<file path="src/rtl/display_arbiter.sv">
// rtl/display_arbiter.sv - selects what the shared 7-segment display shows: time, volume, track or paused blink.
module display_arbiter #(
  parameter int CLOCK_FREQ   = 100,
  parameter int HOLD_SECONDS = 5,
  parameter int HOLD_CYCLES  = CLOCK_FREQ * HOLD_SECONDS,
  parameter int BLINK_CYCLES = CLOCK_FREQ / 2
) (
  input  logic       clk,
  input  logic       reset,
  input  logic       req_volume,
  input  logic       req_track,
  input  logic       paused,
  input  logic       force_time,
  output logic [1:0] display_select,
  output logic       blank,
  output logic       overlay_active
);

  localparam logic [1:0] ST_TIME   = 2'd0;
  localparam logic [1:0] ST_VOLUME = 2'd1;
  localparam logic [1:0] ST_TRACK  = 2'd2;
  localparam logic [1:0] ST_PAUSE  = 2'd3;

  localparam logic [27:0] HOLD_LAST  = 28'(HOLD_CYCLES - 1);
  localparam logic [27:0] BLINK_LAST = 28'(BLINK_CYCLES - 1);

  logic [1:0]  state, state_n;
  logic [27:0] hold_cnt, hold_n;
  logic [27:0] blink_cnt, blink_n;
  logic        pending_vol, pend_n;
  logic        blank_n;
  logic        overlay_q;
  logic [1:0]  base;
  logic        in_overlay;
  logic        hold_done;
  logic        pend_eff;

  always_comb begin
    base       = paused ? ST_PAUSE : ST_TIME;
    in_overlay = (state == ST_VOLUME) || (state == ST_TRACK);
    hold_done  = (hold_cnt == HOLD_LAST);
    pend_eff   = pending_vol | req_volume;
    state_n    = state;
    hold_n     = hold_cnt;
    pend_n     = pending_vol;

    if (req_track) begin
      state_n = ST_TRACK;
      hold_n  = '0;
      pend_n  = pend_eff;
    end else if (req_volume && state != ST_TRACK) begin
      state_n = ST_VOLUME;
      hold_n  = '0;
    end else if (force_time && !req_volume && in_overlay) begin
      state_n = base;
      hold_n  = '0;
      pend_n  = 1'b0;
    end else begin
      case (state)
        ST_VOLUME: begin
          if (hold_done) begin
            state_n = base;
            hold_n  = '0;
          end else begin
            hold_n = hold_cnt + 28'd1;
          end
        end
        // A volume request queued behind track still lets track run its full window.
        ST_TRACK: begin
          if (hold_done) begin
            state_n = pend_eff ? ST_VOLUME : base;
            hold_n  = '0;
            pend_n  = 1'b0;
          end else begin
            hold_n = hold_cnt + 28'd1;
            pend_n = pend_eff;
          end
        end
        default: state_n = base;
      endcase
    end
  end

  always_comb begin
    blink_n = '0;
    blank_n = 1'b0;
    if (state_n == ST_PAUSE && state == ST_PAUSE) begin
      if (blink_cnt == BLINK_LAST) begin
        blank_n = ~blank;
      end else begin
        blink_n = blink_cnt + 28'd1;
        blank_n = blank;
      end
    end
  end

  always_ff @(posedge clk or posedge reset) begin
    if (reset) begin
      state       <= ST_TIME;
      hold_cnt    <= '0;
      blink_cnt   <= '0;
      pending_vol <= 1'b0;
      blank       <= 1'b0;
      overlay_q   <= 1'b0;
    end else begin
      state       <= state_n;
      hold_cnt    <= hold_n;
      blink_cnt   <= blink_n;
      pending_vol <= pend_n;
      blank       <= blank_n;
      overlay_q   <= (state_n == ST_VOLUME) || (state_n == ST_TRACK);
    end
  end

  assign display_select = state;
  assign overlay_active = overlay_q;

endmodule
</file>
<file path="config.mk">
export PLATFORM = asap7
export DESIGN_NAME = display_arbiter
export DESIGN_NICKNAME = d
export VERILOG_FILES = /design/src/rtl/display_arbiter.sv
export SDC_FILE = /design/constraint.sdc
export NUM_CORES = 1
export LEC_CHECK = 0
export BUFFER_PORTS_ARGS = -buffer_cell BUFx2_ASAP7_75t_R
export CELL_PAD_IN_SITES_DETAIL_PLACEMENT = 1
export CELL_PAD_IN_SITES_GLOBAL_PLACEMENT = 2
export CORE_MARGIN = 0.5
export CORE_UTILIZATION = 45
export CORNER = TC
export DETAILED_ROUTE_END_ITERATION = 12
export PLACE_DENSITY = 0.91
export SYNTH_ARGS = -nofsm -noshare
export SYNTH_HDL_FRONTEND = slang
export SYNTH_SLANG_ARGS = --single-unit
</file>
<file path="constraint.sdc">
# times in ps, capacitances in fF
create_clock -name clk -period 425 [get_ports clk]
set_clock_uncertainty 15 [all_clocks]
set_input_delay 63.75 -clock clk [delete_from_list [all_inputs] [get_ports clk]]
set_output_delay 63.75 -clock clk [all_outputs]
set_load 1 [all_outputs]
</file>
<file path="asap7_excerpts/config.mk">
# Excerpt of asap7/config.mk
# A value set with ?= is a default, which the design's own settings replace.
export DONT_USE_CELLS          = *x1p*_ASAP7* *xp*_ASAP7*
export DONT_USE_CELLS          += SDF* ICG*
export PLACE_DENSITY ?= 0.60
export MIN_ROUTING_LAYER       ?= M2
export MIN_CLK_ROUTING_LAYER   ?= M4
export MAX_ROUTING_LAYER       ?= M7
</file>
<file path="asap7_excerpts/tech.lef">
# Excerpt of asap7/lef/asap7_tech_1x_201209.lef
LAYER M2
  TYPE ROUTING ;
  DIRECTION HORIZONTAL ;
  WIDTH 0.018 ;
  PITCH 0.045 0.036 ;
END M2
LAYER M3
  TYPE ROUTING ;
  DIRECTION VERTICAL ;
  PITCH 0.036 ;
  WIDTH 0.018 ;
END M3
LAYER M4
  TYPE ROUTING ;
  DIRECTION HORIZONTAL ;
  PITCH 0.048 ;
  WIDTH 0.024 ;
END M4
LAYER M5
  TYPE ROUTING ;
  DIRECTION VERTICAL ;
  PITCH 0.048 ;
  WIDTH 0.024 ;
END M5
LAYER M6
  TYPE ROUTING ;
  DIRECTION HORIZONTAL ;
  PITCH 0.064 ;
  WIDTH 0.032 ;
END M6
LAYER M7
  TYPE ROUTING ;
  DIRECTION VERTICAL ;
  PITCH 0.064 ;
  WIDTH 0.032 ;
  TYPE ROUTING ;
  DIRECTION VERTICAL ;
END M7
# Excerpt of asap7/lef/asap7sc7p5t_28_R_1x_220121a.lef
SITE asap7sc7p5t
  CLASS CORE ;
  SIZE 0.054 BY 0.270 ;
END asap7sc7p5t
</file>
<file path="asap7_excerpts/setRC.tcl">
# Excerpt of asap7/setRC.tcl
# kohm/um and fF/um, for estimates until the routed wires are extracted.
set_layer_rc -layer M2 -resistance 4.62311E-02 -capacitance 1.84542E-01
set_layer_rc -layer M3 -resistance 3.63251E-02 -capacitance 1.53955E-01
set_layer_rc -layer M4 -resistance 2.03083E-02 -capacitance 1.89434E-01
set_layer_rc -layer M5 -resistance 1.93005E-02 -capacitance 1.71593E-01
set_layer_rc -layer M6 -resistance 1.18619E-02 -capacitance 1.76146E-01
set_layer_rc -layer M7 -resistance 1.25311E-02 -capacitance 1.47030E-01
set_wire_rc -signal -resistance 3.23151E-02 -capacitance 1.73323E-01
set_wire_rc -clock -resistance 5.13971E-02 -capacitance 1.44549E-01
</file>
<file path="asap7_excerpts/cells.lib">
/* Excerpt of the cell library that the flow read, with its values unchanged. Cells: for some kinds
   of gate, the type with the most total area after synthesis of run 1. It also covers part of the
   worst setup path after layout of run 1. Delay tables are given for some arcs of that path, cut to
   the rows and columns near its slews and loads. Of an arc's conditions, only those that set its
   delay on the path are kept. The other tables are samples, cut to their first index points. All
   files have the units and conditions of the first. Everything else is left out. */
/* asap7/lib/NLDM/asap7sc7p5t_AO_RVT_TT_nldm_211120.lib.gz */
library (asap7sc7p5t_AO_RVT_TT_nldm_211120) {
  delay_model : table_lookup;
  capacitive_load_unit (1,ff);
  leakage_power_unit : "1pW";
  time_unit : "1ps";
  voltage_unit : "1V";
  input_threshold_pct_fall : 50;
  input_threshold_pct_rise : 50;
  nom_temperature : 25;
  nom_voltage : 0.7;
  output_threshold_pct_fall : 50;
  output_threshold_pct_rise : 50;
  slew_lower_threshold_pct_fall : 10;
  slew_lower_threshold_pct_rise : 10;
  slew_upper_threshold_pct_fall : 90;
  slew_upper_threshold_pct_rise : 90;
  operating_conditions (PVT_0P7V_25C) {
    process : 1;
    temperature : 25;
    voltage : 0.7;
  }
  lu_table_template (delay_template_7x7_x1) {
    variable_1 : input_net_transition;
    variable_2 : total_output_net_capacitance;
  }
  cell (AO33x2_ASAP7_75t_R) {
    area : 0.1458;
    pin (Y) {
      direction : output;
      function : "(A1 * A2 * A3) + (B1 * B2 * B3)";
      timing () {
        related_pin : "B2";
        timing_sense : positive_unate;
        timing_type : combinational;
        when : "(A1 * A2 * !A3 * B1 * B3)";
        cell_fall (delay_template_7x7_x1) {
          index_1 ("20, 40, 80");
          index_2 ("23.04, 46.08, 92.16");
          values ( \
            "85.1962, 123.079, 198.086", \
            "91.868, 129.743, 204.784", \
            "104.42, 142.327, 217.306" \
          );
        }
      }
    }
    pin (A1) {
      direction : input;
      capacitance : 0.492687;
    }
    pin (A2) {
      direction : input;
      capacitance : 0.428966;
    }
    pin (A3) {
      direction : input;
      capacitance : 0.462165;
    }
    pin (B1) {
      direction : input;
      capacitance : 0.525446;
    }
    pin (B2) {
      direction : input;
      capacitance : 0.467888;
    }
    pin (B3) {
      direction : input;
      capacitance : 0.489034;
    }
  }
}
/* asap7/lib/NLDM/asap7sc7p5t_OA_RVT_TT_nldm_211120.lib.gz */
library (asap7sc7p5t_OA_RVT_TT_nldm_211120) {
  lu_table_template (delay_template_7x7_x1) {
    variable_1 : input_net_transition;
    variable_2 : total_output_net_capacitance;
  }
  power_lut_template (power_template_7x7_x1) {
    variable_1 : input_transition_time;
    variable_2 : total_output_net_capacitance;
  }
  cell (OA211x2_ASAP7_75t_R) {
    area : 0.11664;
    pin (Y) {
      direction : output;
      function : "(A1 * B * C) + (A2 * B * C)";
      timing () {
        related_pin : "C";
        timing_sense : positive_unate;
        timing_type : combinational;
        when : "(A1 * A2 * B)";
        cell_fall (delay_template_7x7_x1) {
          index_1 ("80, 160");
          index_2 ("1.44, 2.88");
          values ( \
            "64.0913, 68.2256", \
            "86.499, 91.0953" \
          );
        }
      }
    }
    pin (A1) {
      direction : input;
      capacitance : 0.488092;
    }
    pin (A2) {
      direction : input;
      capacitance : 0.516908;
    }
    pin (B) {
      direction : input;
      capacitance : 0.393812;
    }
    pin (C) {
      direction : input;
      capacitance : 0.404454;
    }
  }
  cell (OAI21x1_ASAP7_75t_R) {
    area : 0.11664;
    leakage_power () {
      value : 140.085;
    }
    pin (Y) {
      direction : output;
      function : "(!A1 * !A2) + (!B)";
      internal_power () {
        related_pin : "B";
        when : "(!A1 * A2)";
        rise_power (power_template_7x7_x1) {
          index_1 ("5, 10");
          index_2 ("0.72, 1.44");
          values ( \
            "0.340016, 0.343668", \
            "0.330112, 0.336726" \
          );
        }
      }
    }
    pin (A1) {
      direction : input;
      capacitance : 1.1124;
    }
    pin (A2) {
      direction : input;
      capacitance : 0.952497;
    }
    pin (B) {
      direction : input;
      capacitance : 1.25069;
    }
  }
}
/* asap7/lib/NLDM/asap7sc7p5t_SEQ_RVT_TT_nldm_220123.lib */
library (asap7sc7p5t_SEQ_RVT_TT_nldm_220123) {
  lu_table_template (delay_template_7x7) {
    variable_1 : input_net_transition;
    variable_2 : total_output_net_capacitance;
  }
  power_lut_template (passive_power_template_7x1) {
    variable_1 : input_transition_time;
  }
  cell (DFFASRHQNx1_ASAP7_75t_R) {
    area : 0.37908;
    leakage_power () {
      value : 288.555;
    }
    pin (QN) {
      direction : output;
      function : "IQN";
      timing () {
        related_pin : "CLK";
        timing_sense : non_unate;
        timing_type : rising_edge;
        cell_rise (delay_template_7x7) {
          index_1 ("20, 40");
          index_2 ("2.88, 5.76");
          values ( \
            "70.0939, 84.197", \
            "75.668, 89.7751" \
          );
        }
      }
    }
    pin (CLK) {
      direction : input;
      capacitance : 0.462899;
      internal_power () {
        when : "(!D * !RESETN * !SETN * !QN)";
        rise_power (passive_power_template_7x1) {
          index_1 ("5, 10, 20");
          values ( \
            "0.267014, 0.264108, 0.259228" \
          );
        }
      }
    }
    pin (D) {
      direction : input;
      capacitance : 0.561679;
    }
    pin (RESETN) {
      direction : input;
      capacitance : 0.73979;
    }
    pin (SETN) {
      direction : input;
      capacitance : 1.07945;
    }
    ff (IQN,IQNN) {
      clear : "!SETN";
      clocked_on : "CLK";
      next_state : "!D";
      preset : "!RESETN";
    }
  }
}
/* asap7/lib/NLDM/asap7sc7p5t_SIMPLE_RVT_TT_nldm_211120.lib.gz */
library (asap7sc7p5t_SIMPLE_RVT_TT_nldm_211120) {
  lu_table_template (delay_template_7x7_x1) {
    variable_1 : input_net_transition;
    variable_2 : total_output_net_capacitance;
  }
  cell (AND3x1_ASAP7_75t_R) {
    area : 0.08748;
    leakage_power () {
      value : 100.76;
    }
    pin (Y) {
      direction : output;
      function : "(A * B * C)";
    }
    pin (A) {
      direction : input;
      capacitance : 0.589755;
    }
    pin (B) {
      direction : input;
      capacitance : 0.553015;
    }
    pin (C) {
      direction : input;
      capacitance : 0.55229;
    }
  }
  cell (AND4x1_ASAP7_75t_R) {
    area : 0.10206;
    pin (Y) {
      direction : output;
      function : "(A * B * C * D)";
      timing () {
        related_pin : "A";
        timing_sense : positive_unate;
        timing_type : combinational;
        cell_rise (delay_template_7x7_x1) {
          index_1 ("40, 80");
          index_2 ("0.72, 1.44, 2.88");
          values ( \
            "35.3455, 39.5415, 46.5247", \
            "42.5399, 46.7576, 53.8977" \
          );
        }
      }
    }
    pin (A) {
      direction : input;
      capacitance : 0.59462;
    }
    pin (B) {
      direction : input;
      capacitance : 0.552521;
    }
    pin (C) {
      direction : input;
      capacitance : 0.549304;
    }
    pin (D) {
      direction : input;
      capacitance : 0.567779;
    }
  }
  cell (NAND3x2_ASAP7_75t_R) {
    area : 0.2916;
    pin (Y) {
      direction : output;
      function : "(!A) + (!B) + (!C)";
      timing () {
        related_pin : "A";
        timing_sense : negative_unate;
        timing_type : combinational;
        cell_fall (delay_template_7x7_x1) {
          index_1 ("20, 40");
          index_2 ("2.88, 5.76, 11.52");
          values ( \
            "13.6165, 18.1345, 26.3446", \
            "17.1757, 23.1942, 32.6091" \
          );
        }
      }
    }
    pin (A) {
      direction : input;
      capacitance : 2.64384;
    }
    pin (B) {
      direction : input;
      capacitance : 2.58437;
    }
    pin (C) {
      direction : input;
      capacitance : 2.38467;
    }
  }
  cell (XOR2x2_ASAP7_75t_R) {
    area : 0.16038;
    leakage_power () {
      value : 239.295;
    }
    pin (Y) {
      direction : output;
      function : "(A * !B) + (!A * B)";
    }
    pin (A) {
      direction : input;
      capacitance : 0.920837;
    }
    pin (B) {
      direction : input;
      capacitance : 0.972031;
    }
  }
}
</file>
* The excerpt's cells in the synthesized netlist of run 1
** Instances and area
- DFFASRHQNx1 :: number 61, area of all instances 23.124 um^2
- OAI21x1 :: number 28, area of all instances 3.266 um^2
- XOR2x2 :: number 18, area of all instances 2.887 um^2
- AND3x1 :: number 23, area of all instances 2.012 um^2
- AND4x1 :: number 11, area of all instances 1.123 um^2
- OA211x2 :: number 7, area of all instances 0.816 um^2
- NAND3x2 :: number 1, area of all instances 0.292 um^2
- AO33x2 :: number 1, area of all instances 0.146 um^2
- other types (29) :: number 157, area of all instances 16.505 um^2
- all cells :: number 307, area of all instances 50.170 um^2

* Cell delays on the worst setup path of the routed design of run 1
With extracted wires. A load is pins plus wire; the timer also models wire resistance, so a delay can differ from the table's value at that load.
** Start of the path
- Path type :: register to register
- Launch clock arrival :: 63.0 ps
** Arc by arc
- DFFASRHQNx1 :: timing arc CLK to QN, edge in and out rise to rise, wire delay to the input 0.0 ps, input transition 33.8 ps, fanout 6, output load 4.56 fF, arc delay 82.0 ps
- AND4x1 :: timing arc A to Y, edge in and out rise to rise, wire delay to the input 0.3 ps, input transition 55.5 ps, fanout 1, output load 0.98 fF, arc delay 39.6 ps
- AND5x2 :: timing arc E to Y, edge in and out rise to rise, wire delay to the input 0.1 ps, input transition 17.5 ps, fanout 2, output load 3.68 fF, arc delay 47.2 ps
- NAND3x2 :: timing arc A to Y, edge in and out rise to fall, wire delay to the input 0.7 ps, input transition 26.8 ps, fanout 8, output load 6.90 fF, arc delay 21.3 ps
- AO33x2 :: timing arc B2 to Y, edge in and out fall to fall, wire delay to the input 0.2 ps, input transition 30.4 ps, fanout 27, output load 24.00 fF, arc delay 87.2 ps
- OA211x2 :: timing arc C to Y, edge in and out fall to fall, wire delay to the input 7.4 ps, input transition 98.9 ps, fanout 1, output load 0.69 fF, arc delay 67.2 ps
** At the end point
- Arrival time :: 416.2 ps
- Required time :: 467.7 ps
- Path slack :: 51.4 ps

==> run_results.csv, run 1 <==
group,metric,value,unit
setup_path,required,468,ps
synth,synthAdderAreaFrac,0,%
setup_path,timing.critical_path.buf_inv,0,
floorplan,floorplan.die.height,11.6,um
setup_path,slowest_delay,87,ps
route,wl_per_cell,1.85,um
synth,synth_area_leader_cell,"DFFASRHQNx1",
floorplan,ioPinCount,10,
placement,portBuffers,9,
route,route.detailed.drc,0,
grt,grt_max_degree,62,
synth,ys_seq_area_share,46.1,%
setup_path,rr_worst_depth,5,
clock_network,cts.sinks,61,
layout,nets,384,
placement,gp_congestion,0.522,
synth,synth_xor_area_share,7.67,%
clock_network,cts_tree,"done",
synth,syn_area_per_cell,0.163,sq um
synth,yosys_warnings,1,
clock_network,cts_root_buffer,"BUFx2",
pwr,power.internal,0.168,mW
timing,finalCriticalPeriod,374,ps
setup_path,slowest_stage,"AO33x2",
floorplan,dieArea,134,sq um
clock_network,cts_hold_buf,1,
worst_hold_path,hold_depth,3,
route,ant_nets,0,
synth,synth_simple_gate_area_share,30.2,%
synth,synthTopCellsByArea,"DFFASRHQNx1 46%, OAI21x1 6.5%, XOR2x2 5.8%, AND3x1 4.0%, OR3x1 4.0%",
grt,grt_overflow,0,
setup_path,path_max_fanout,27,
pwr,power_frac_comb,17.3,%
timing,hold_viol,0,
clock_network,htree_levels,3,
pwr,clkPwrFrac,43.6,%
route,vias,3195,
clock_network,cts_made_buffers,9,
synth,ys_types,37,
layout,area.growth.synth_to_final,11.9,%
clock_network,cts_resized,0,
layout,stdcell_area,56.2,sq um
timing,rsz0062_at_grt,"no",
route,first_pass_iters,2,
clock_network,path_clk_slew,34,ps
worst_hold_path,hold_path_class,"in2reg",
pwr,ir_drop,1.85,mV
clock_network,clock_latency,64,ps
setup_path,arrival,416,ps
worst_hold_path,min-delay-start,"req_track",
pwr,pwr-share-seq,39.0,%
route,wirelength,850,um
route,m4_wirelength,55,um
route,drt_iter0_drc,114,
synth,synth_comb_area_leader,"simple AND/OR/NAND/NOR gates",
synth,synth_top_area_share,46.1,%
grt,grtUsageTotal,8.13,%
floorplan,coreArea,107,sq um
layout,final_core_util,52.3,%
placement,placed_cell_area,54.5,sq um
synth,synth_cells,307,
timing,final_max_slew_viol_count,0,
synth,synth_area,50.2,sq um
placement,hpwlAfterDp,581,um
timing,tightest_slew,199,ps
pwr,p_total,0.269,mW
floorplan,die_w,11.6,um
timing,max_slew_margin,37.8,%
setup_path,path_depth,5,
timing,fin_setup_tns,0,ps
route,wl_m2,353,um
run_status,status,"complete, no violations",
setup_path,rr_startpoint,"hold_cnt[20]$_DFFE_PP0P_",
setup_path,setup.worst_path.start_class,"flop",
pwr,net-switching-power,0.101,mW
clock_network,clk_path_buf_depth,2,
floorplan,rows,38,
setup_path,crit_family,"compound AO/OA/AOI/OAI gates",
layout,drive_gt1_share,29.5,%
synth,ys_ff_latch,61,
route,viasPerCell,6.96,
setup_path,crit_path_start,"hold_cnt[20]$_DFFE_PP0P_",
pwr,leakagePower,39.6,nW
pwr,p_per_area,4780,nW/um^2
synth,synth-compound-area-share,12.3,%
floorplan,start_util,46.7,%
grt,grt_pass1_wl,1410,um
timing,fmaxAchievable,2.68,GHz
timing,setup_violations,0,
pwr,p_sw_share,37.6,%
grt,grt_pass1_vias,3018,
setup_path,critPathKind,"reg2reg",
layout,n_antenna_cell,0,
route,wl_m3,424,um
setup_path,setup.worst_path.end_class,"flop",
job,maxCapViolCount,0,
clock_network,postCtsSetupRepairBufs,0,
timing,timing.final.crit_share,87.9,%
setup_path,crit_path_cell_trace,"AND4x1 > AND5x2 > NAND3x2 > AO33x2 > OA211x2",
==> cells in the final DEF (no fill, tap or decap), types with 2 or more instances in the layout <==
| cell | instances |
|---|---|
| OA211x2 | 7 |
| AND4x1 | 11 |
| AO31x2 | 2 |
| AND2x2 | 13 |
| BUFx2 | 19 |
| NAND2x1 | 10 |
| AND3x1 | 23 |
| AND2x4 | 10 |
| OR5x1 | 8 |
| OR4x1 | 14 |
| INVx1 | 11 |
| XOR2x2 | 18 |
| XNOR2x2 | 6 |
| NOR2x1 | 6 |
| AOI21x1 | 2 |
| TIEHIx1 | 61 |
| OAI21x1 | 28 |
| BUFx3 | 2 |
| OA21x2 | 3 |
| AND5x2 | 2 |
| NOR3x1 | 2 |
| AND3x2 | 8 |
| AND5x1 | 3 |
| OR3x1 | 23 |
| BUFx8 | 2 |
| DFFASRHQNx1 | 61 |
| INVx4 | 2 |
| AO21x1 | 4 |
| OR2x2 | 10 |
==> worst min-delay path: cells and delay by family <==
family	cells	cell delay [ps]
buffers and inverters	2	35
AOI/OAI and AO/OA	1	14
==> registers in the layout (all words and copies together) (netlist names) <==
name and flops:
blink_cnt 28, hold_cnt 28, display_select 2, blank 1, overlay_active 1, pending_vol 1
==> routing by layer <==
metal  track usage [%]  share of wire, %
M2                20.2                42
M3                15.2                50
M4                2.14               6.5
M5                2.71               1.9
M6                   0                 0
M7                   0                 0
==> kinds of logic after synthesis <==
| kind of cell | Yosys count |
|---|---|
| AOI/OAI and AO/OA | 50 |
| xor gates and xnor gates | 24 |
| buffers and inverters | 24 |
| DFF | 61 |
| other | 1 |
| and+or+nand+nor | 147 |
==> final timing paths <==
| check | to | slack, ps |
|---|---|---|
| worst max-delay path | hold_cnt[22]$_DFFE_PP0P_ | 51 |
| worst min-delay path | display_select[1]$_DFF_PP0_ | 15 |
| worst max register to register | hold_cnt[22]$_DFFE_PP0P_ | 51 |
| worst min register to register | pending_vol$_DFFE_PP0P_ | 44 |
| max in group asynchronous | display_select[1]$_DFF_PP0_ | 310 |
| min in group asynchronous | blink_cnt[16]$_DFF_PP0_ | 35 |
==> power groups by stage <==
stage | combinational, mW | sequential (mW) | clock, mW
6_report | 0.0465 | 0.105 | 0.117
2_1_floorplan | 0.0441 | 0.107 | 0
3_5_place_dp | 0.0461 | 0.108 | 0
4_1_cts | 0.0463 | 0.105 | 0.120
3_3_place_gp | 0.0460 | 0.108 | 0
5_1_grt | 0.0489 | 0.105 | 0.125
==> stage by stage <==
step	worst slack, ps	hold WS [ps]	cells
2_1_floorplan	98.0	42.1	367
3_3_place_gp	64.8	45.1	442
6_report	51.4	14.8	459
4_1_cts	52.3	11.3	459
3_5_place_dp	62.0	45.2	442
5_1_grt	41.2	8.46	459
==> synth_stat cells (all sizes together) <==
library cell,n
INV,12
AOI22,1
OR2,10
AND4,11
AO31,2
NAND2,10
XNOR2,6
AOI21,2
AND3,31
OA31,1
AO21,4
DFFASRHQN,61
BUF,12
OR5,9
OR4,15
NOR3,2
TIEHI,1
NAND3,2
AO33,1
XOR2,18
AOI221,1
OA211,7
AND5,5
AND2,23
OAI21,28
OR3,23
OA21,3
NOR2,6
==> cell type report <==
cell class | count | area [sq um]
multi-input cells | 221 | 25.2
tie cells | 61 | 2.67
well taps | 76 | 2.22
inverters | 12 | 0.539
repair buffers | 12 | 0.904
clock inverters | 4 | 0.350
clock buffers | 12 | 1.21
fillers | 696 | 51.3
flip-flops and latches | 61 | 23.1
No activity file was read; power rests on OpenSTA's default activity.
==> inputs of run 2 (changes only) <==
--- a/config.mk
+++ b/config.mk
@@ -5,11 +5,11 @@
 export SDC_FILE = /design/constraint.sdc
 export NUM_CORES = 1
 export LEC_CHECK = 0
+export ABC_AREA = 1
 export BUFFER_PORTS_ARGS = -buffer_cell BUFx2_ASAP7_75t_R
 export CELL_PAD_IN_SITES_DETAIL_PLACEMENT = 1
 export CELL_PAD_IN_SITES_GLOBAL_PLACEMENT = 2
-export CORE_MARGIN = 0.5
-export CORE_UTILIZATION = 45
+export CORE_UTILIZATION = 43
 export CORNER = TC
 export DETAILED_ROUTE_END_ITERATION = 12
 export PLACE_DENSITY = 0.91
==> run 2 against run 1 <==
  * Global-route usage shrank 0.61 points
  * Clock power grew 9%
  * Highest routed layer unchanged
  * Combinational power grew 63%
  * Flip-flop and latch count is the same
  * Non-clock buffer count grew 3
  * Maximum frequency shrank 3.0%
  * Sequential share of layout area shrank 6.7 points
==> run_results.csv, run 2 <==
group,metric,value,unit
pwr,p_per_area,4710,nW/um^2
pwr,ir_drop,1.38,mV
clock_network,cts_hold_buf,0,
synth,synth_top_area_share,38.4,%
clock_network,clk_path_buf_depth,2,
route,first_pass_iters,2,
layout,layout_common_cells,"74 x INVx1, 62 x NOR2x1, 61 x DFFASRHQNx1, 61 x TIEHIx1, 51 x NAND2x1",
pwr,leakagePower,45.8,nW
floorplan,ioPinCount,10,
layout,seq_area,23.1,sq um
setup_path,required,456,ps
timing,setup_violations,0,
grt,grt_pass1_vias,3883,
placement,gp_congestion,0.516,
route,wl_m2,423,um
timing,hold_viol,0,
grt,grt_pass1_wl,1860,um
synth,syn_area_per_cell,0.131,sq um
floorplan,die_w,13.8,um
layout,multi_input_area,32.3,sq um
run_status,status,"complete, no violations",
setup_path,arrival,415,ps
clock_network,cts_tree,"done",
layout,fillers,978,
route,wl_m3,617,um
setup_path,setup.worst_path.start_class,"flop",
clock_network,cts_root_buffer,"BUFx4",
layout,n_antenna_cell,0,
setup_path,path_max_fanout,14,
route,drt_iter0_drc,54,
synth,ys_ff_latch,61,
timing,final_max_slew_viol_count,0,
pwr,p_total,0.316,mW
timing,rsz0062_at_grt,"no",
clock_network,cts_resized,0,
route,viasPerCell,6.33,
setup_path,setup.worst_path.end_class,"flop",
placement,portBuffers,9,
synth,yosys_warnings,1,
synth,ys_seq_area_share,38.4,%
setup_path,reg2reg_slack,40,ps
synth,synthArstFlopShare,100,%
timing,max_slew_margin,39.8,%
floorplan,start_util,44.1,%
clock_network,clock_latency,64,ps
floorplan,dieArea,191,sq um
placement,hpwlAfterDp,847,um
synth,synth_area_leader_cell,"DFFASRHQNx1",
synth,yosysMostFrequentCell,"INVx1",
route,wirelength,1110,um
timing,fmaxAchievable,2.60,GHz
floorplan,floorplan.die.height,13.8,um
floorplan,rows,43,
setup_path,slowest_delay,81,ps
route,wl_per_cell,1.79,um
layout,area.growth.synth_to_final,11.3,%
layout,layout_commonest_cell,"INVx1",
clock_network,cts.sinks,61,
setup_path,critPathKind,"reg2reg",
clock_network,cts_made_buffers,9,
timing,finalCriticalPeriod,385,ps
synth,synth_cells,459,
worst_hold_path,hold_path_class,"in2reg",
timing,timing.final.crit_share,90.6,%
setup_path,cp_common_cell,"NAND2x2",
grt,grtUsageTotal,7.52,%
synth,ys_types,34,
synth,netlist_top_cells_count,"75 x INVx1, 62 x NOR2x1, 61 x DFFASRHQNx1",
timing,tightest_slew,193,ps
route,ant_nets,0,
layout,drive_gt1_share,16.0,%
layout,nets,539,
clock_network,postCtsSetupRepairBufs,0,
synth,synthTopCellsByArea,"DFFASRHQNx1 38%, NOR2x1 9.0%, NAND2x1 7.4%, INVx1 5.4%, NOR3x1 4.8%",
clock_network,htree_levels,3,
synth,synth_ff_type,"DFFASRHQNx1",
clock_network,path_clk_slew,24,ps
job,maxCapViolCount,0,
timing,fin_setup_tns,0,ps
grt,grt_max_degree,62,
floorplan,coreArea,137,sq um
synth,synth_area,60.2,sq um
route,vias,3949,
setup_path,crit_path_cell_trace,"INVx3 > NAND2x2 > NAND2x2 > NOR2x1 > NAND2x1 > INVx1 > NOR2x2 > INVx4 > OAI21x1 > AOI21x1",
route,m4_wirelength,50,um
route,route.detailed.drc,0,
setup_path,slowest_stage,"DFFASRHQNx1",
grt,grt_overflow,0,
## run 2: cell count changes after synthesis, moves of 10 or more
cell | previous run | this run
AND2x4 | 10 | 0
AO21x1 | 4 | 16
AOI21x1 | 2 | 16
INVx1 | 12 | 75
NAND2x1 | 10 | 51
NOR2x1 | 6 | 62
NOR3x1 | 2 | 18
OAI21x1 | 28 | 15
OR3x1 | 23 | 8
## run 2: cells by family after synthesis
logic type             after synthesis  share of synthesized area [%]
AO/OA/AOI/OAI                       55                           10.0
XOR/XNOR                            19                           5.06
buffers and inverters               90                           7.91
flip-flops                          61                           38.4
other                                1                         0.0726
AND/OR/NAND/NOR                    233                           38.6
## run 2: critical path: cells and delay by family, from the launching register on
family                 cells  cell delay [ps]
buffers and inverters      3               99
DFF                        1               81
AOI/OAI and AO/OA          2               33
and+or+nand+nor            5              133
## run 2: where the power goes
part           internal, mW  switching, mW
logic                0.0252         0.0505
clock network        0.0554         0.0728
registers             0.105        0.00640
total                 0.186          0.130
## run 2: layout make-up
type	instances	share of cell area (%)
Clock buffer	10	1.67
Clock inverter	6	0.826
Timing Repair Buffer	15	1.85
Multi-Input combinational cell	307	48.2
Tie cell	61	3.98
Inverter	78	5.24
Sequential cell	61	34.5
Tap cell	86	3.74
## run 2: routing by layer
metal	vias to the layer above	share of wire (%)	global-route usage (%)
M4	21	4.5	1.65
M5	0	2.1	2.43
M1	1563	-	-
M6	0	0	0
M7	-	0	0
M3	104	55	16.8
M2	2261	38	15.6
## run 2: metrics by stage
stage / util [%] / hold slack, ps / cells / worst slack, ps / instance area, sq um
floorplan: - / 49.0 / 519 / 57.5 / 62.9
global placement: 47.8 / 55.1 / 608 / 47.1 / 65.4
detailed placement: 47.8 / 53.3 / 608 / 43.6 / 65.4
CTS: 49.1 / 3.84 / 624 / 41.5 / 67.0
global route: 49.1 / 2.79 / 624 / 22.5 / 67.0
finish: 49.1 / 6.13 / 624 / 40.1 / 67.0
## run 2: worst paths after layout
kind                                                   from                     endpoint  cells after the start
worst max-delay path            display_select[1]$_DFF_PP0_     hold_cnt[24]$_DFFE_PP0P_                     10
worst min-delay path                              req_track  display_select[0]$_DFF_PP0_                      2
worst max register to register  display_select[1]$_DFF_PP0_     hold_cnt[24]$_DFFE_PP0P_                     10
worst min register to register      hold_cnt[2]$_DFFE_PP0P_      hold_cnt[2]$_DFFE_PP0P_                      1
max in group asynchronous                             reset     hold_cnt[15]$_DFFE_PP0P_                      3
min in group asynchronous                             reset       blink_cnt[3]$_DFF_PP0_                      3
==> inputs of run 3 (changes only) <==
--- a/config.mk
+++ b/config.mk
@@ -6,13 +6,15 @@
 export NUM_CORES = 1
 export LEC_CHECK = 0
 export ABC_AREA = 1
-export BUFFER_PORTS_ARGS = -buffer_cell BUFx2_ASAP7_75t_R
 export CELL_PAD_IN_SITES_DETAIL_PLACEMENT = 1
 export CELL_PAD_IN_SITES_GLOBAL_PLACEMENT = 2
 export CORE_UTILIZATION = 43
 export CORNER = TC
 export DETAILED_ROUTE_END_ITERATION = 12
+export DONT_BUFFER_PORTS = 1
+export GPL_TIMING_DRIVEN = 0
 export PLACE_DENSITY = 0.91
 export SYNTH_ARGS = -nofsm -noshare
 export SYNTH_HDL_FRONTEND = slang
 export SYNTH_SLANG_ARGS = --single-unit
+export TNS_END_PERCENT = 30
==> run 3 against run 2 <==
  * Global-route usage is 0.13 points higher
  * Maximum frequency shrank 4.3%
  * Die area unchanged
  * Via count rose by 0.13%
  * Critical path type unchanged
  * Non-clock buffer count increased by 5
  * Clock power rose by 5%
  * Sequential power barely moved
  * Utilization is 0.81 points higher
  * Flip-flop and latch count did not move
==> run_results.csv, run 3 (same netlist as run 2, synthesis figures left out) <==
group,metric,value,unit
timing,fin_setup_tns,0,ps
layout,layout_commonest_cell,"INVx1",
layout,area.growth.synth_to_final,13.1,%
timing,timing.final.crit_share,94.6,%
setup_path,rr_startpoint,"hold_cnt[6]$_DFFE_PP0P_",
worst_hold_path,hold_path_class,"in2async",
clock_network,path_clk_slew,22,ps
setup_path,crit_path_cell_trace,"NOR2x2 > NAND2x1 > NOR3x1 > NAND2x2 > AND4x1 > BUFx3 > NOR2x2 > INVx4 > BUFx4f > AND3x1",
route,wl_per_cell,1.80,um
setup_path,setup.worst_path.end_class,"flop",
setup_path,critPathKind,"reg2reg",
timing,hold_viol,0,
clock_network,cts.sinks,61,
floorplan,coreArea,137,sq um
timing,max_slew_margin,66.7,%
grt,grt_max_degree,24,
route,wl_m3,629,um
setup_path,arrival,432,ps
clock_network,clock_latency,63,ps
route,first_pass_iters,3,
layout,nets,544,
route,route.detailed.drc,0,
job,maxCapViolCount,0,
route,highest-signal-layer,"M5",
route,drt_iter0_drc,70,
layout,n_antenna_cell,0,
timing,fmaxAchievable,2.49,GHz
route,m4_wirelength,52,um
layout,layout_common_cells,"74 x INVx1, 62 x NOR2x1, 61 x DFFASRHQNx1, 61 x TIEHIx1, 51 x NAND2x1",
floorplan,floorplan.die.height,13.8,um
layout,final_core_util,49.9,%
setup_path,required,454,ps
setup_path,slowest_stage,"DFFASRHQNx1",
floorplan,ioPinCount,10,
pwr,leakagePower,48.5,nW
clock_network,htree_levels,3,
setup_path,rr_worst_depth,10,
floorplan,rows,43,
grt,grt_pass1_vias,3978,
setup_path,r2r-end,"hold_cnt[17]$_DFFE_PP0P_",
floorplan,die_w,13.8,um
timing,final_max_slew_viol_count,0,
pwr,ir_drop,1.60,mV
route,wl_m2,429,um
run_status,status,"complete, no violations",
clock_network,clk_path_buf_depth,2,
setup_path,setup.worst_path.end,"hold_cnt[17]$_DFFE_PP0P_",
route,ant_nets,0,
floorplan,start_util,44.1,%
grt,grt_pass1_wl,1880,um
route,viasPerCell,6.30,
placement,hpwlAfterDp,871,um
clock_network,cts_resized,0,
route,wirelength,1130,um
placement,portBuffers,0,
grt,grt_overflow,0,
timing,setup_violations,0,
setup_path,crit_path_start,"hold_cnt[6]$_DFFE_PP0P_",
clock_network,cts_tree,"done",
clock_network,cts_made_buffers,9,
setup_path,reg2reg_slack,23,ps
timing,rsz0062_at_grt,"no",
grt,grtUsageTotal,7.65,%
placement,gp_congestion,0.521,
setup_path,path_max_fanout,10,
timing,finalCriticalPeriod,402,ps
layout,stdcell_area,68.1,sq um
setup_path,setup.worst_path.start_class,"flop",
timing,tightest_slew,106,ps
floorplan,dieArea,191,sq um
setup_path,slowest_delay,75,ps
setup_path,cp_common_cell,"NOR2x2",
clock_network,cts_root_buffer,"BUFx4",
pwr,p_per_area,4750,nW/um^2
route,vias,3954,
layout,drive_gt1_share,16.6,%
placement,placed_cell_area,65.9,sq um
==> run 3: cell types whose count changed in the layout (fill, tap and decap cells not counted), sizes merged <==
cell and delta:
INV -4, BUF +8
==> run 3: what timing repair did <==
action                                  4_1_cts  5_1_grt
setup buffers                                 0        2
endpoints found under the setup margin        0       10
hold buffers                                  4        0
endpoints found under the hold margin        25        0
==> run 3: layer usage <==
metal | global-route usage (%) | up-vias
M6 | 0 | 0
M5 | 1.94 | 0
M4 | 2.54 | 19
M3 | 17.3 | 115
M2 | 15.3 | 2248
M1 | - | 1572
M7 | 0 | -
==> run 3: cell type report <==
class                      instances  area [sq um]
fill                             954          68.5
multi-input combinational        307          32.3
sequential                        61          23.1
inverter                          78          3.51
tie                               61          2.67
tap                               86          2.51
clock buffer                      13          1.60
buffer                            12          1.27
timing repair buffer               8         0.991
clock inverter                     2         0.160
==> run 3: worst min path at each step <==
stage / from / end / slack (ps) / depth (start not counted)
floorplan: req_track / display_select[0]$_DFF_PP0_ / 49 / 1
global placement: req_track / display_select[0]$_DFF_PP0_ / 50 / 1
detailed placement: req_track / display_select[0]$_DFF_PP0_ / 51 / 1
CTS: reset / blink_cnt[3]$_DFF_PP0_ / 3 / 2
global route: reset / blink_cnt[4]$_DFF_PP0_ / 2 / 2
finish: reset / blink_cnt[3]$_DFF_PP0_ / 6 / 2
==> run 3: worst max-delay path: cells and delay by family (launching register included) <==
kind | cells | cell delay (ps)
and+or+nand+nor | 7 | 205
buffers and inverters | 3 | 80
DFF | 1 | 75
==> run 3: metrics by stage <==
stage / total power, mW / instances / hold slack, ps / worst slack, ps
finish: 0.324 / 628 / 6.23 / 22.9
global route: 0.336 / 628 / 1.85 / 4.34
CTS: 0.326 / 626 / 3.36 / 7.72
detailed placement: 0.192 / 607 / 51.2 / 13.0
global placement: 0.189 / 605 / 50.4 / 14.0
floorplan: 0.181 / 519 / 49.0 / 57.5
==> run 3: power by group <==
part	total [mW]	leakage [nW]	switching, mW	internal, mW
logic	0.0776	37.5	0.0507	0.0269
clock network	0.134	2.24	0.0623	0.0716
registers	0.112	8.74	0.00650	0.105
